===== config.mk =====
export PLATFORM = ihp-sg13g2
export DESIGN_NAME = ncl_sum_collector
export DESIGN_NICKNAME = d
export VERILOG_FILES = /design/src/rtl/ncl_sum_collector.sv
export SDC_FILE = /design/constraint.sdc
export NUM_CORES = 1
export LEC_CHECK = 0
export ABC_AREA = 0
export BUFFER_PORTS_ARGS = -buffer_cell sg13g2_buf_4
export CAP_MARGIN = 25
export CORE_AREA = 20 20 133 125
export CTS_CLUSTER_DIAMETER = 100
export DETAILED_ROUTE_END_ITERATION = 10
export DIE_AREA = 0 0 153 145
export PLACE_DENSITY = 0.65
export SETUP_SLACK_MARGIN = 0.05
export SLEW_MARGIN = 20
export SYNTH_ARGS = -nofsm -noshare
export SYNTH_HDL_FRONTEND = slang
export SYNTH_SLANG_ARGS = --single-unit

===== constraint.sdc =====
create_clock -name clk -period 1.4 [get_ports clk]
set_input_delay 0.28 -clock clk [delete_from_list [all_inputs] [get_ports clk]]
set_output_delay 0.28 -clock clk [all_outputs]
set_load 0.03 [all_outputs]

===== src/rtl/ncl_sum_collector.sv =====
// Collects dual-rail NCL sum/carry wavefronts into a binary word with a valid/ready handshake.
// Optional watchdog enabled by defining NCL_COLLECT_TIMEOUT_EN.
module ncl_sum_collector #(
  parameter int WIDTH   = 8,
  parameter int TIMEOUT = 255
) (
  input  logic               clk,
  input  logic               reset,
  input  logic [2*WIDTH-1:0] sum,
  input  logic [1:0]         carryout,
  output logic               ki,
  output logic [WIDTH:0]     result,
  output logic               result_valid,
  input  logic               result_ready,
  output logic               err,
  output logic               timeout
);

  localparam int NB = 2*WIDTH + 2;

  typedef enum logic [1:0] {
    FLUSH    = 2'd0,
    REQ_DATA = 2'd1,
    HOLD     = 2'd2,
    REQ_NULL = 2'd3
  } state_t;

  state_t          state_q;
  logic [NB-1:0]   sync1_q, sync2_q, prev_q;
  logic            ki_q;
  logic [WIDTH:0]  result_q;
  logic            result_valid_q;
  logic            err_q;

  logic            all_data, all_null, any_illegal;
  logic [WIDTH:0]  data_bits;
  logic            stable, stable_complete, stable_empty;
  logic            advance;
  logic            frozen;

  // Two-flop synchronizer, plus one more stage to compare consecutive samples.
  always_ff @(posedge clk) begin
    if (reset) begin
      sync1_q <= '0;
      sync2_q <= '0;
      prev_q  <= '0;
    end else begin
      sync1_q <= {carryout, sum};
      sync2_q <= sync1_q;
      prev_q  <= sync2_q;
    end
  end

  always_comb begin
    all_data    = 1'b1;
    all_null    = 1'b1;
    any_illegal = 1'b0;
    data_bits   = '0;
    for (int i = 0; i <= WIDTH; i++) begin
      unique case (sync2_q[2*i +: 2])
        2'b00: begin all_data = 1'b0; end
        2'b01: begin all_null = 1'b0; data_bits[i] = 1'b0; end
        2'b10: begin all_null = 1'b0; data_bits[i] = 1'b1; end
        default: begin all_data = 1'b0; all_null = 1'b0; any_illegal = 1'b1; end
      endcase
    end
  end

  assign stable          = (sync2_q == prev_q);
  assign stable_complete = stable & all_data;
  assign stable_empty    = stable & all_null;

  always_comb begin
    advance = 1'b0;
    unique case (state_q)
      FLUSH:    advance = stable_empty;
      REQ_DATA: advance = stable_complete;
      HOLD:     advance = result_valid_q & result_ready;
      REQ_NULL: advance = stable_empty;
      default:  advance = 1'b0;
    endcase
  end

`ifdef NCL_COLLECT_TIMEOUT_EN
  localparam int WDW = (TIMEOUT < 1) ? 1 : $clog2(TIMEOUT + 1);

  logic [WDW-1:0] wd_q;
  logic           timeout_q;

  // Counts idle cycles while waiting for a wavefront; saturates at TIMEOUT.
  always_ff @(posedge clk) begin
    if (reset) begin
      wd_q      <= '0;
      timeout_q <= 1'b0;
    end else if (((state_q == REQ_DATA) || (state_q == REQ_NULL)) && !advance) begin
      if (wd_q != WDW'(TIMEOUT)) wd_q <= wd_q + 1'b1;
      if (wd_q == WDW'(TIMEOUT - 1)) timeout_q <= 1'b1;
    end else begin
      wd_q <= '0;
    end
  end

  assign frozen  = timeout_q;
  assign timeout = timeout_q;
`else
  assign frozen  = 1'b0;
  assign timeout = 1'b0;
`endif

  always_ff @(posedge clk) begin
    if (reset) begin
      state_q        <= FLUSH;
      ki_q           <= 1'b0;
      result_q       <= '0;
      result_valid_q <= 1'b0;
      err_q          <= 1'b0;
    end else begin
      if (any_illegal) err_q <= 1'b1;
      if (advance && !frozen) begin
        unique case (state_q)
          FLUSH: begin
            state_q <= REQ_DATA;
            ki_q    <= 1'b1;
          end
          REQ_DATA: begin
            state_q        <= HOLD;
            result_q       <= data_bits;
            result_valid_q <= 1'b1;
          end
          HOLD: begin
            state_q        <= REQ_NULL;
            result_valid_q <= 1'b0;
            ki_q           <= 1'b0;
          end
          REQ_NULL: begin
            state_q <= REQ_DATA;
            ki_q    <= 1'b1;
          end
          default: begin
            state_q <= FLUSH;
            ki_q    <= 1'b0;
          end
        endcase
      end
    end
  end

  assign ki           = ki_q;
  assign result       = result_q;
  assign result_valid = result_valid_q;
  assign err          = err_q;

endmodule


# Word-level counts from Yosys, hierarchy flattened
# Index checks and enable logic that the tools add are counted.
# W data, S select, Z words.
# classes
reduce_logical	34
mux	40
bitwise_logic	3
eq_ne	22
# ops
cell	n
$mux W1	36
$reduce_or A3 Y1	9
$eq A2 B2 Y1 const B	11
$eq A2 B1 Y1 const B	10
$logic_not A2 Y1	10
$reduce_or A2 Y1	10
$eq A18 B18 Y1	1
$pmux W2 S3	1
$reduce_and A2 Y1	3
$pmux W1 S2	2
$reduce_bool A2 Y1	2
$and A1 B1 Y1	3
$pmux W1 S3	1
# word_totals
wordCells	107
regBits	68
inputBits	21
output_inout_bits	13

# Logic depth before layout (Yosys ltp)
# Gate-level depths: netlist (run 1).
# depth
ltp_word	14
mapped_depth	7

# Least setup slack after synthesis (run 1)
# OpenSTA, ideal clock, no wires.
# synth_path
kind	flip-flop to flip-flop
startpoint	register sync2_q[14]
endpoint	register result_q[6] (netlist: result[6])
period_less_slack_ns	1.287
path_slack_ns	0.113
path_buffers	1
arrival_time_ns	1.165
path_stages_with_launch	8
cell_sequence	dfrbpq_1 -> xor2_1 -> nor4_1 -> nand4_1 -> nor4_2 -> and3_1 -> buf_8 -> mux2_1
# synth_via
elab_chain_len	7
# synth_rtl
element	line	source
from (decl)	29	logic [NB-1:0] sync1_q, sync2_q, prev_q;
from (signal assigned)	49	sync2_q <= sync1_q;
$eq A2 B2 Y1 / $eq A2 B1 Y1 (equally long branches)	60	unique case (sync2_q[2*i +: 2])
$reduce_or A2 Y1 (no line)	--	
$mux W1 (2 in a row)	60	
$and A1 B1 Y1	70	assign stable_complete = stable & all_data;
$pmux W1 S3 *	75	unique case (state_q)
$reduce_and A2 Y1 (no line) *	--	
to (signal assigned)	127	result_q <= data_bits;
to (decl)	31	logic [WIDTH:0] result_q;
# Every way passes the cells marked *; elsewhere a longest branch is shown, timed or not.
# A chain may end at the register's enable or synchronous reset.

# Final worst setup path (run 1)
# layout_path
startpoint	register sync2_q[3]
endpoint	register result_q[5] (netlist: result[5])
# layout_via
elab_chain_len	13
# layout_rtl
element	line
$eq A2 B2 Y1 / $eq A2 B1 Y1 (equally long branches)	60
$reduce_or A2 Y1 (no line)	--
$mux W1 (8 in a row)	60
$and A1 B1 Y1	70
$pmux W1 S3 *	75
$reduce_and A2 Y1 (no line) *	--
# Marked as above.

==> results.md, run 1 <==
Critical path:
- In this run the worst path has a maximum fanout of 8.
- The worst setup path is launched from a flop.
- The critical path endpoint category is a flop.
- The critical path data required time is 1.61 ns.
- The setup path with the least slack is of type reg2reg.
- The data arrival time of the worst path is 1.54 ns.
- The cell count of the worst reg-to-reg path is 8.

Drt:
- The number of violations reported at the end of detailed-routing iteration 0 is 109.
- After detailed routing, the number of remaining DRC violations is 0.
- Across all layers, the routed design uses 1,791 vias.
- The number of iterations in the first detailed-routing pass is 4.
- The total wire length after detailed routing is 7.33 mm.
- Dividing the detail-routed wire length by the instance count gives 19.1 µm.
- The remaining antenna violation count after routing is 0.
- In the routed layout, each cell is associated on average with a via count of 4.68.

Worst hold path:
- Along the worst hold path, the cell count comes to 2.
- The path class of the lowest-slack min-delay path is in2reg.

Cells and area:
- The count of cells in the finished layout, fillers not included, comes to 383.
- The total number of nets in the final design is 394.
- Of the cells placed in the final design, the portion with a size suffix greater than 1 is 0.191.
- The number of antenna diodes in the final layout is 0.
- Measured on the finished design, the core utilization comes to 0.583.
- The area added between synthesis and finish is 33.6%.

STA:
- Setup repair after global routing could not meet its margin everywhere.
- The max-fanout violation count was 1.
- Derived from the worst setup path, the maximum achievable clock frequency is 749 MHz.
- The total of endpoints with negative setup slack in the final report is 0.
- The tightest slew margin relative to the limit is 0.926.
- The worst path needs 1.34 ns of the cycle, external delays included.
- At the pin with the least slew margin, the transition time is 0.185 ns.
- In the final timing run, aggregate negative setup slack is 0 ns.
- On the final layout, the worst clock skew is 0.00517 ns.
- The least setup slack across all paths after layout is 0.0643 ns.
- The share of the cycle needed by the critical path after routing is 0.954.
- The final hold violation count came to 0.
- The count of pins over their slew limit is 0.

Die:
- The core footprint is 11,500 µm².
- The top-level port count is 34.
- The flow inserted 0 tap cells.
- The starting density of the core is 0.436.
- The die covers 22,200 µm².
- The row count is 27.
- In this run the horizontal extent of the chip is 153 µm.
- The die is 145 µm tall.

Synth:
- Counting distinct cell types in the post-synthesis netlist gives 24.
- The mapped netlist covers 5020 µm².
- The most frequently used flop master after synthesis is sg13g2_dfrbpq_1.
- In the post-synthesis netlist, the cell with the most instances is sg13g2_nor2b_1.
- The library cell with the largest summed area after synthesis is sg13g2_dfrbpq_1.
- The fraction of the yosys area taken by sequential cells is 0.664.
- The cell count after synthesis is 229.
- The post-synthesis register bit count is 68.
- After synthesis, the mean cell area works out to 21.9 µm².
- For this run, the number of Yosys warnings is 1.
- After synthesis, the most frequently instantiated cells are 75 x sg13g2_nor2b_1, 68 x sg13g2_dfrbpq_1, 18 x sg13g2_xor2_1.
- After synthesis, the cell types taking the most area are sg13g2_dfrbpq_1 66%, sg13g2_nor2b_1 14%, sg13g2_xor2_1 5.2%.
- The proportion of netlist area held by the largest area contributor is 0.664.

GRT:
- The number of antenna violations at the first check in global routing came to 0.
- For this run, the total global-route usage over all layers was measured as 0.0491.
- Entering global routing, the biggest net connects 17 pins.
- Global routing finished with a remaining overflow of 0.
- The wire length of the first global-routing pass is 12.0 mm.
- The via count of the first global-routing pass came to 1,935.

Placement:
- The port buffer count is 32.
- Before CTS, the worst setup slack after placement is -0.0139 ns.
- The number of placed instances, taps included, is 347.
- The estimated wirelength of the detail-placed design is 5.55 mm.
- The weighted congestion at the end of routability-driven global placement is 0.489.

Clock network:
- After clock tree synthesis, the clock-pin slew on the worst setup and hold paths is 0.03 ns.
- The level count of the clock H-tree is 4.
- The number of clock buffers inserted by TritonCTS is 17.
- The maximum number of buffers from clock root to sink is 2.
- The count of hold buffers inserted by post-cts repair is 0.
- TritonCTS built the clock tree.
- The clock reaches the later pin of the worst-skew pair after 0.33 ns.
- The clock tree root buffer cell is sg13g2_buf_4.
- The TritonCTS sink count is 68.

Power:
- The portion of total power attributed to the clock network is 0.328.
- The sequential share of power is 0.629.
- The proportion of power drawn by combinational gates is 0.043.
- The total power is 4.32 mW.
- The internal portion of the total power is 3.68 mW.
- The power per cell area is 645 nW/µm².
- The analysis attributes to cell leakage a power of 343 nW.
- The reported net switching power is 0.640 mW.
- The share of total power consumed by net switching is 0.148.
- Across the VDD grid, the largest voltage drop is 7.86 mV.

Run status:
- The checks that failed: max-fanout violations.
- The flow ran to the end, but the final reports show violations.

Run:
- The total of max-cap violations is 0.
==> cells by family after synthesis <==
group	Yosys count	share of synthesized area
flip-flops	68	0.664
XOR/XNOR	18	0.0521
buffers and inverters	13	0.0206
multiplexers	10	0.0362
AO/OA/AOI/OAI	9	0.0224
other	2	0.00289
AND/OR/NAND/NOR	109	0.202
==> cell usage in the layout (no fill, tap or decap), types with 3 or more instances in the layout <==
cell type / netlist / final
sg13g2_buf_4: 0 / 33
sg13g2_buf_1: 8 / 26
sg13g2_nor2b_1: 75 / 75
sg13g2_dfrbpq_1: 68 / 58
sg13g2_nor4_2: 1 / 5
sg13g2_buf_2: 0 / 7
sg13g2_buf_8: 1 / 18
sg13g2_a221oi_1: 4 / 4
sg13g2_nor4_1: 7 / 3
sg13g2_a22oi_1: 3 / 3
sg13g2_nor2_1: 11 / 11
sg13g2_mux2_1: 10 / 10
sg13g2_xor2_1: 18 / 18
sg13g2_nand4_1: 4 / 4
sg13g2_tiehi: 1 / 68
sg13g2_dfrbpq_2: 0 / 10
sg13g2_inv_1: 4 / 16
==> critical path, stage by stage, from the launching register on <==
cell	delay [ns]
sg13g2_dfrbpq_2	0.20
sg13g2_buf_8	0.08
sg13g2_nor4_1	0.15
sg13g2_nand4_1	0.17
sg13g2_nor2_1	0.09
sg13g2_a21o_1	0.10
sg13g2_and3_1	0.16
sg13g2_buf_8	0.10
sg13g2_mux2_1	0.16
==> registers in the layout (all words and copies together), names as in the netlist <==
signal	cells
err	1
sync2_q	18
prev_q	18
state_q	2
result_valid	1
result	9
ki	1
sync1_q	18
==> per-layer routing <==
| metal | global-route usage | routed length [µm] | vias to the layer above |
|---|---|---|---|
| Metal1 | - | - | 1037 |
| Metal2 | 0.126 | 3930 | 723 |
| Metal3 | 0.0767 | 3190 | 31 |
| Metal4 | 0 | 204 | 0 |
| Metal5 | 0 | 0 | - |
==> per-stage QoR <==
| stage | hold slack (ns) | area, µm² |
|---|---|---|
| finish | 0.101 | 6710 |
| global route | 0.0667 | 6710 |
| CTS | 0.0814 | 6630 |
| detailed placement | 0.248 | 6110 |
| global placement | 0.248 | 6110 |
| floorplan | 0.246 | 5500 |
==> power by group through the flow <==
| stage | Sequential, mW | Clock [mW] | Combinational, mW |
|---|---|---|---|
| final | 2.72 | 1.42 | 0.187 |
| after global routing | 2.72 | 1.55 | 0.208 |
| after CTS | 2.72 | 1.46 | 0.179 |
| after detailed placement | 2.74 | 0 | 0.172 |
| after global placement | 2.74 | 0 | 0.171 |
| after floorplan | 2.74 | 0 | 0.106 |
==> cell type report <==
class / instances / area, µm²
clock buffers: 17 / 392
clock inverters: 12 / 65.3
fillers: 601 / 4810
inverters: 4 / 21.8
multi-input cells: 146 / 1610
flip-flops and latches: 68 / 3350
tie cells: 69 / 501
repair buffers: 67 / 764
==> path summary, 6_finish.rpt <==
check | from | to | slack [ns]
min reg2reg | sync1_q[8] | sync2_q[8] | 0.26
max reg2reg | sync2_q[3] | result[5] | 0.06
max | sync2_q[3] | result[5] | 0.06
min | carryout[0] | sync1_q[16] | 0.10
==> timing repair <==
action | CTS | global route
pin swaps | 8 | 10
setup buffers | 2 | 5
gates cloned | 0 | 0
resized for setup | 10 | 11
endpoints found under the hold margin | 0 | 0
setup endpoints to repair | 12 | 12
Note: power is estimated with default switching activity, not from simulation.
==> run 2: changes to the inputs <==
--- a/config.mk
+++ b/config.mk
@@ -14,6 +14,7 @@
 export DIE_AREA = 0 0 153 145
 export PLACE_DENSITY = 0.65
 export SETUP_SLACK_MARGIN = 0.05
+export SKIP_LAST_GASP = 1
 export SLEW_MARGIN = 20
 export SYNTH_ARGS = -nofsm -noshare
 export SYNTH_HDL_FRONTEND = slang
==> constraint.sdc (replaced) <==
create_clock -name clk -period 1.4 [get_ports clk]
set_input_delay 0.42 -clock clk [delete_from_list [all_inputs] [get_ports clk]]
set_output_delay 0.42 -clock clk [all_outputs]
set_load 0.03 [all_outputs]
==> run 2 against run 1 <==
The flow still finishes with violations (max-fanout violations). Clock power about the same. Global-route usage is 0.12 points lower. Largest power group unchanged. Via count increased by 0.11%. Sequential share of layout area is 0.11 points lower. Worst hold slack better by 0.13 ns. Non-clock buffer count fell by 1. Critical endpoint unchanged. Critical path depth unchanged. Cell count shrank 0.26%. Clock skew shrank 0.0025 ns. Utilization rose by 0.063 points.
==> results.md, run 2 (synthesized netlist as in run 1, its figures left out) <==
Run status:
- Result of the run: finished with violations (unchanged).
- Violations in the final reports: max-fanout violations (unchanged).

Cells and area:
- The post-route cell area is 6710 µm² (about the same).
- The total number of nets in the final design is 393 (was 394).
- The area added between synthesis and finish is 33.8% (was 33.6%).
- Largest registers: prev_q x18, sync1_q x18, sync2_q x18 (unchanged).
- Most used cells in the layout excluding fill and tap cells: 75 x sg13g2_nor2b_1, 68 x sg13g2_tiehi, 60 x sg13g2_dfrbpq_1 (was 75 x sg13g2_nor2b_1, 68 x sg13g2_tiehi, 58 x sg13g2_dfrbpq_1).
- The count of placed standard cells in the final layout, fillers left out is 382 (was 383).
- The share of cells above drive strength 1 is 0.186 (was 0.191).
- The commonest non-fill, non-tap cell in the layout is sg13g2_nor2b_1 (unchanged).
- The number of antenna cells inserted is 0 (unchanged).
- The utilization after layout is 0.583 (about the same).

Die:
- The starting density of the core is 0.436 (unchanged).
- The top-level port count is 34 (unchanged).
- The horizontal die dimension is 153 µm (unchanged).
- The area of the die is 22,200 µm² (unchanged).
- The well-tap cell count is 0 (unchanged).
- The row count is 27 (unchanged).
- The core footprint is 11,500 µm² (unchanged).
- The die outline height is 145 µm (unchanged).

STA:
- The actual transition at the worst max-transition pin was 0.197 ns (was 0.185 ns).
- The tightest slew margin relative to the limit is 0.921 (was 0.926).
- The worst clock skew is 0.00268 ns (was 0.00517 ns).
- The total of endpoints with negative setup slack in the final report is 0 (unchanged).
- The least setup slack across all paths after layout is 0.0584 ns (was 0.0643 ns).
- The final hold violation count is 0 (unchanged).
- The share of the cycle needed by the critical path after routing was 0.958 (was 0.954).
- The max-fanout violation count is 1 (unchanged).
- The fmax was 745 MHz (was 749 MHz).
- The accumulated negative setup slack is 0 ns (unchanged).
- The worst slack on hold paths is 0.230 ns (was 0.101 ns).
- The count of pins over their slew limit is 0 (unchanged).
- The clock period minus final worst setup slack is 1.34 ns (about the same).
- Setup repair after global routing missed its margin: yes (unchanged).

Critical path:
- The critical path data required time is 1.62 ns (was 1.61 ns).
- The maximum net fanout on the critical path is 8 (unchanged).
- The number of gates on the worst path with buffers counted came to 8 (unchanged).
- The class of the most critical setup path is reg2reg (unchanged).
- The library cell contributing the largest single delay on the critical path is sg13g2_dfrbpq_1 (was sg13g2_dfrbpq_2).
- Series of cell instances along the critical path: buf_1, nor4_2, nand4_1, nor2_1, a21o_1, and3_1, buf_8, mux2_1 (was buf_8, nor4_1, nand4_1, nor2_1, a21o_1, and3_1, buf_8, mux2_1).
- The data arrival time of the worst path is 1.56 ns (was 1.54 ns).
- The cell count of the worst reg-to-reg path is 8 (unchanged).
- The top cell family by delay on the critical path is simple AND/OR/NAND/NOR gates (unchanged).
- The startpoint class of the critical path is a flop (unchanged).
- The sum of buffers and inverters on the critical path is 2 (unchanged).
- The critical path endpoint category is a flop (unchanged).
- The delay contributed by the slowest stage of the critical path is 0.22 ns (was 0.20 ns).

Drt:
- The number of iterations in the first detailed-routing pass is 4 (unchanged).
- The routed length per placed instance was 19.2 µm (was 19.1 µm).
- The remaining antenna violation count after routing is 0 (unchanged).
- The number of vias per cell is 4.69 (was 4.68).
- The routed via count is 1,793 (was 1,791).
- The total wire length after detailed routing was 7.35 mm (was 7.33 mm).
- The number of violations reported at the end of detailed-routing iteration 0 is 94 (was 109).
- The number of design rule violations left after detail routing came to 0 (unchanged).

Worst hold path:
- The path class of the lowest-slack min-delay path is in2reg (unchanged).
- The number of cells on the worst hold path is 2 (unchanged).

GRT:
- The wire length of the first global-routing pass was 11.4 mm (was 12.0 mm).
- The number of antenna violations at the first check in global routing was 0 (unchanged).
- The residual overflow from global routing came to 0 (unchanged).
- The maximum number of pins on one net before global-route repair was 17 (unchanged).
- The via count of the first global-routing pass came to 1,879 (was 1,935).
- The overall track demand over capacity in global routing is 0.0479 (was 0.0491).

Power:
- The largest voltage drop on the vdd net is 5.37 mV (was 7.86 mV).
- The total power is 4.33 mW (was 4.32 mW).
- The power per cell area was 645 nW/µm² (about the same).
- The reported leakage power came to 340 nW (was 343 nW).

Clock network:
- The TritonCTS sink count is 68 (unchanged).
- The clock insertion delay at the later pin of the skew report is 0.34 ns (was 0.33 ns).
- The number of clock buffers inserted by TritonCTS is 17 (unchanged).
- The clock transition at the register clock pins on the worst setup and hold paths after CTS is 0.03 ns (about the same).
- The maximum number of buffers from clock root to sink is 2 (unchanged).
- The clock tree root buffer cell was sg13g2_buf_4 (unchanged).
- The level count of the clock H-tree is 4 (unchanged).
- The clock tree from TritonCTS is built (unchanged).

Placement:
- The total placed cells including tap cells is 346 (was 347).
- The weighted congestion at the end of routability-driven global placement was 0.490 (was 0.489).
- The estimated wirelength of the detail-placed design is 5.63 mm (was 5.55 mm).
- The port buffer count is 32 (unchanged).
- The worst setup slack after placement is -0.0152 ns (was -0.0139 ns).
- The instance area after placement is 6100 µm² (was 6110 µm²).

Run:
- The total of max-cap violations came to 0 (unchanged).
[run 2: path summary, 6_finish.rpt]
path | slack, ns | startpoint | endpoint
max | 0.06 | sync2_q[8] | result[5]
min | 0.23 | sum[9] | sync1_q[9]
max reg2reg | 0.06 | sync2_q[8] | result[5]
min reg2reg | 0.26 | sync1_q[2] | sync2_q[2]
[run 2: worst register-to-register path, delay by kind of cell, from the launching register on]
family | cells | stage delay, ns
mux | 1 | 0.16
simple gates | 4 | 0.52
compound gates | 1 | 0.09
buf+inv | 2 | 0.23
flops | 1 | 0.22
[run 2: what timing repair did]
action                                  4_1_cts  5_1_grt
endpoints found under the setup margin       12       13
gates resized for setup                       4       15
hold buffers                                  0        0
pin swaps                                     3        4
setup buffers                                 1        6
[run 2: area by class of cell]
type / instances / area, µm²
clock buffers: 17 / 392
clock inverters: 12 / 65.3
fillers: 598 / 4800
inverters: 4 / 21.8
multi-input cells: 146 / 1630
flip-flops and latches: 68 / 3350
tie cells: 69 / 501
repair buffers: 66 / 753
[run 2: metal layers]
| metal | track usage | vias to the layer above | wire, µm |
|---|---|---|---|
| Metal5 | 0 | - | 1 |
| Metal3 | 0.0768 | 43 | 3180 |
| Metal4 | 0.00205 | 2 | 276 |
| Metal1 | - | 1034 | - |
| Metal2 | 0.118 | 714 | 3890 |
[run 2: power by group]
group	internal, mW	total, mW	switching, mW
Clock	0.887	1.43	0.539
Combinational	0.101	0.188	0.0863
Sequential	2.70	2.72	0.0229
Total	3.68	4.33	0.648
==> run 3: changes to the inputs <==
--- a/config.mk
+++ b/config.mk
@@ -8,11 +8,12 @@
 export ABC_AREA = 0
 export BUFFER_PORTS_ARGS = -buffer_cell sg13g2_buf_4
 export CAP_MARGIN = 25
-export CORE_AREA = 20 20 133 125
+export CORE_AREA = 20 20 171 99
 export CTS_CLUSTER_DIAMETER = 100
 export DETAILED_ROUTE_END_ITERATION = 10
-export DIE_AREA = 0 0 153 145
-export PLACE_DENSITY = 0.65
+export DIE_AREA = 0 0 191 119
+export MAX_ROUTING_LAYER = Metal4
+export PLACE_DENSITY = 0.66
 export SETUP_SLACK_MARGIN = 0.05
 export SKIP_LAST_GASP = 1
 export SLEW_MARGIN = 20
==> run 3 against run 2 <==
The run still ends with max-fanout violations unresolved. Sequential power about the same. Non-clock buffer count up 3. Critical path depth unchanged. Critical endpoint is now result[4]. Clock skew up 0.0013 ns.
==> results.md, run 3 (synthesized netlist as in run 1, its figures left out) <==
Cells and area:
- Most used cells in the layout excluding fill and tap cells: 75 x sg13g2_nor2b_1, 68 x sg13g2_tiehi, 57 x sg13g2_dfrbpq_1 (was 75 x sg13g2_nor2b_1, 68 x sg13g2_tiehi, 60 x sg13g2_dfrbpq_1).
- The utilization after layout came to 0.622 (was 0.583).
- The number of antenna cells inserted is 0 (unchanged).
- The commonest non-fill, non-tap cell in the layout is sg13g2_nor2b_1 (unchanged).
- The share of cells above drive strength 1 is 0.187 (was 0.186).
- The post-route cell area is 7090 µm² (was 6710 µm²).
- The total number of nets in the final design is 396 (was 393).
- The final-layout fill cell count was 563 (was 598).
- Largest registers: prev_q x18, sync1_q x18, sync2_q x18 (unchanged).
- The area added between synthesis and finish is 41.3% (was 33.8%).

Clock network:
- The count of hold buffers inserted by post-cts repair is 0 (unchanged).
- The number of clock buffers inserted by TritonCTS is 17 (unchanged).
- The clock tree root buffer cell is sg13g2_buf_8 (was sg13g2_buf_4).
- The maximum number of buffers from clock root to sink is 2 (unchanged).
- The clock tree from TritonCTS is built (unchanged).
- The TritonCTS sink count is 68 (unchanged).
- The level count of the clock H-tree is 4 (unchanged).
- The clock insertion delay at the later pin of the skew report is 0.29 ns (was 0.34 ns).
- The clock transition at the register clock pins on the worst setup and hold paths after CTS is 0.03 ns (about the same).

STA:
- The actual transition at the worst max-transition pin was 0.190 ns (was 0.197 ns).
- The worst slack on hold paths was 0.255 ns (was 0.230 ns).
- The max-fanout violation count came to 1 (unchanged).
- The share of the cycle needed by the critical path after routing is 0.989 (was 0.958).
- The count of pins over their slew limit is 0 (unchanged).
- The tightest slew margin relative to the limit was 0.924 (was 0.921).
- The accumulated negative setup slack is 0 ns (unchanged).
- The clock period minus final worst setup slack is 1.38 ns (was 1.34 ns).
- Setup repair after global routing missed its margin: yes (unchanged).
- The worst clock skew is 0.00398 ns (was 0.00268 ns).
- The fmax came to 722 MHz (was 745 MHz).
- The total of endpoints with negative setup slack in the final report is 0 (unchanged).
- The final hold violation count is 0 (unchanged).

Power:
- The proportion of power drawn by combinational gates is 0.037 (was 0.043).
- The total power was 5.36 mW (was 4.33 mW).
- The portion of total power attributed to the clock network was 0.454 (was 0.329).
- The reported net switching power is 0.816 mW (was 0.648 mW).
- The sequential share of power is 0.509 (was 0.628).
- The internal power of the cells is 4.54 mW (was 3.68 mW).
- The power per cell area was 756 nW/µm² (was 645 nW/µm²).
- The reported leakage power was 323 nW (was 340 nW).
- The share of total power consumed by net switching came to 0.152 (was 0.149).
- The largest voltage drop on the vdd net is 6.09 mV (was 5.37 mV).

Placement:
- The instance area after placement is 6100 µm² (about the same).
- The port buffer count came to 32 (unchanged).
- The weighted congestion at the end of routability-driven global placement is 0.607 (was 0.490).
- The estimated wirelength of the detail-placed design is 5.98 mm (was 5.63 mm).

Drt:
- The number of design rule violations left after detail routing is 0 (unchanged).
- The number of vias per cell is 4.76 (was 4.69).
- The remaining antenna violation count after routing came to 0 (unchanged).
- The length of routed Metal3 wiring is 3.90 mm (was 3.18 mm).
- The total wire length after detailed routing is 8.22 mm (was 7.35 mm).
- The length of routed wiring on Metal2 is 4.22 mm (was 3.89 mm).
- The number of iterations in the first detailed-routing pass is 4 (unchanged).
- The routed length per placed instance is 21.3 µm (was 19.2 µm).
- The routed via count is 1,831 (was 1,793).
- The number of violations reported at the end of detailed-routing iteration 0 is 88 (was 94).
- The total length of routed Metal4 wires is 90 µm (was 276 µm).

Critical path:
- The startpoint class of the critical path was a flop (unchanged).
- The data arrival time of the worst path is 1.56 ns (about the same).
- The delay contributed by the slowest stage of the critical path is 0.19 ns (was 0.22 ns).
- The critical path endpoint category is a flop (unchanged).
- The critical path data required time came to 1.57 ns (was 1.62 ns).
- The library cell contributing the largest single delay on the critical path is sg13g2_dfrbpq_2 (was sg13g2_dfrbpq_1).
- Series of cell instances along the critical path: buf_1, a22oi_1, nand4_1, a221oi_1, a21o_1, and3_2, buf_8, mux2_1 (was buf_1, nor4_2, nand4_1, nor2_1, a21o_1, and3_1, buf_8, mux2_1).
- The top cell family by delay on the critical path was compound AO/OA/AOI/OAI gates (was simple AND/OR/NAND/NOR gates).
- The maximum net fanout on the critical path came to 8 (unchanged).
- The class of the most critical setup path was reg2reg (unchanged).
- The sum of buffers and inverters on the critical path is 2 (unchanged).

GRT:
- The via count of the first global-routing pass was 2,049 (was 1,879).
- The maximum number of pins on one net before global-route repair is 17 (unchanged).
- The overall track demand over capacity in global routing was 0.0757 (was 0.0479).
- The residual overflow from global routing is 0 (unchanged).
- The number of antenna violations at the first check in global routing came to 0 (unchanged).
- The wire length of the first global-routing pass was 13.3 mm (was 11.4 mm).

Run status:
- Violations in the final reports: max-fanout violations (unchanged).
- Result of the run: finished with violations (unchanged).

Die:
- The starting density of the core is 0.440 (was 0.436).
- The row count is 20 (was 27).
- The core footprint is 11,400 µm² (was 11,500 µm²).
- The top-level port count is 34 (unchanged).
- The horizontal die dimension is 191 µm (was 153 µm).
- The well-tap cell count is 0 (unchanged).
- The die outline height is 119 µm (was 145 µm).
- The area of the die came to 22,700 µm² (was 22,200 µm²).

Run:
- The total of max-cap violations was 0 (unchanged).

Worst hold path:
- The path class of the lowest-slack min-delay path is reg2reg (was in2reg).
## run 3: cell count changes in the layout (fill, tap and decap cells not counted), sizes merged
cell / change
buf: +3
## run 3: power by group through the flow
stage / combinational, mW / clock [mW] / sequential [mW]
6_report: 0.196 / 2.43 / 2.73
5_1_grt: 0.217 / 2.56 / 2.73
4_1_cts: 0.191 / 2.47 / 2.73
3_5_place_dp: 0.174 / 0 / 2.74
3_3_place_gp: 0.172 / 0 / 2.74
2_1_floorplan: 0.106 / 0 / 2.74
## run 3: cell type report
| type | instances | area (µm²) | share of cell area |
|---|---|---|---|
| Clock buffer | 17 | 749 | 0.106 |
| Clock inverter | 12 | 65.3 | 0.00921 |
| Inverter | 4 | 21.8 | 0.00307 |
| Multi-Input combinational cell | 146 | 1610 | 0.228 |
| Sequential cell | 68 | 3350 | 0.473 |
| Tie cell | 69 | 501 | 0.0706 |
| Timing Repair Buffer | 69 | 787 | 0.111 |
## run 3: routing by layer
metal | vias up | global-route usage | part of all wire
Metal1 | 1040 | - | -
Metal2 | 763 | 0.131 | 0.51
Metal3 | 28 | 0.0906 | 0.48
Metal4 | 0 | 0 | 0.011
Metal5 | - | - | 0
## run 3: path summary, 6_finish.rpt
path	startpoint	to	slack, ns	depth (start not counted)
min	sync1_q[0]	sync2_q[0]	0.26	1
min reg2reg	sync1_q[0]	sync2_q[0]	0.26	1
max reg2reg	sync2_q[10]	result[4]	0.02	8
max	sync2_q[10]	result[4]	0.02	8
## run 3: through the flow
step | setup WS (ns) | std cells
6_report | 0.0154 | 385
5_1_grt | -0.0339 | 385
4_1_cts | 0.0398 | 385
3_5_place_dp | -0.0588 | 343
3_3_place_gp | -0.0326 | 343
2_1_floorplan | 0.113 | 296
## run 3: repair_timing
action	in CTS	in global routing
setup buffers	13	2
gates cloned	0	0
endpoints found under the setup margin	12	14
pin swaps	11	10
resized for setup	14	5
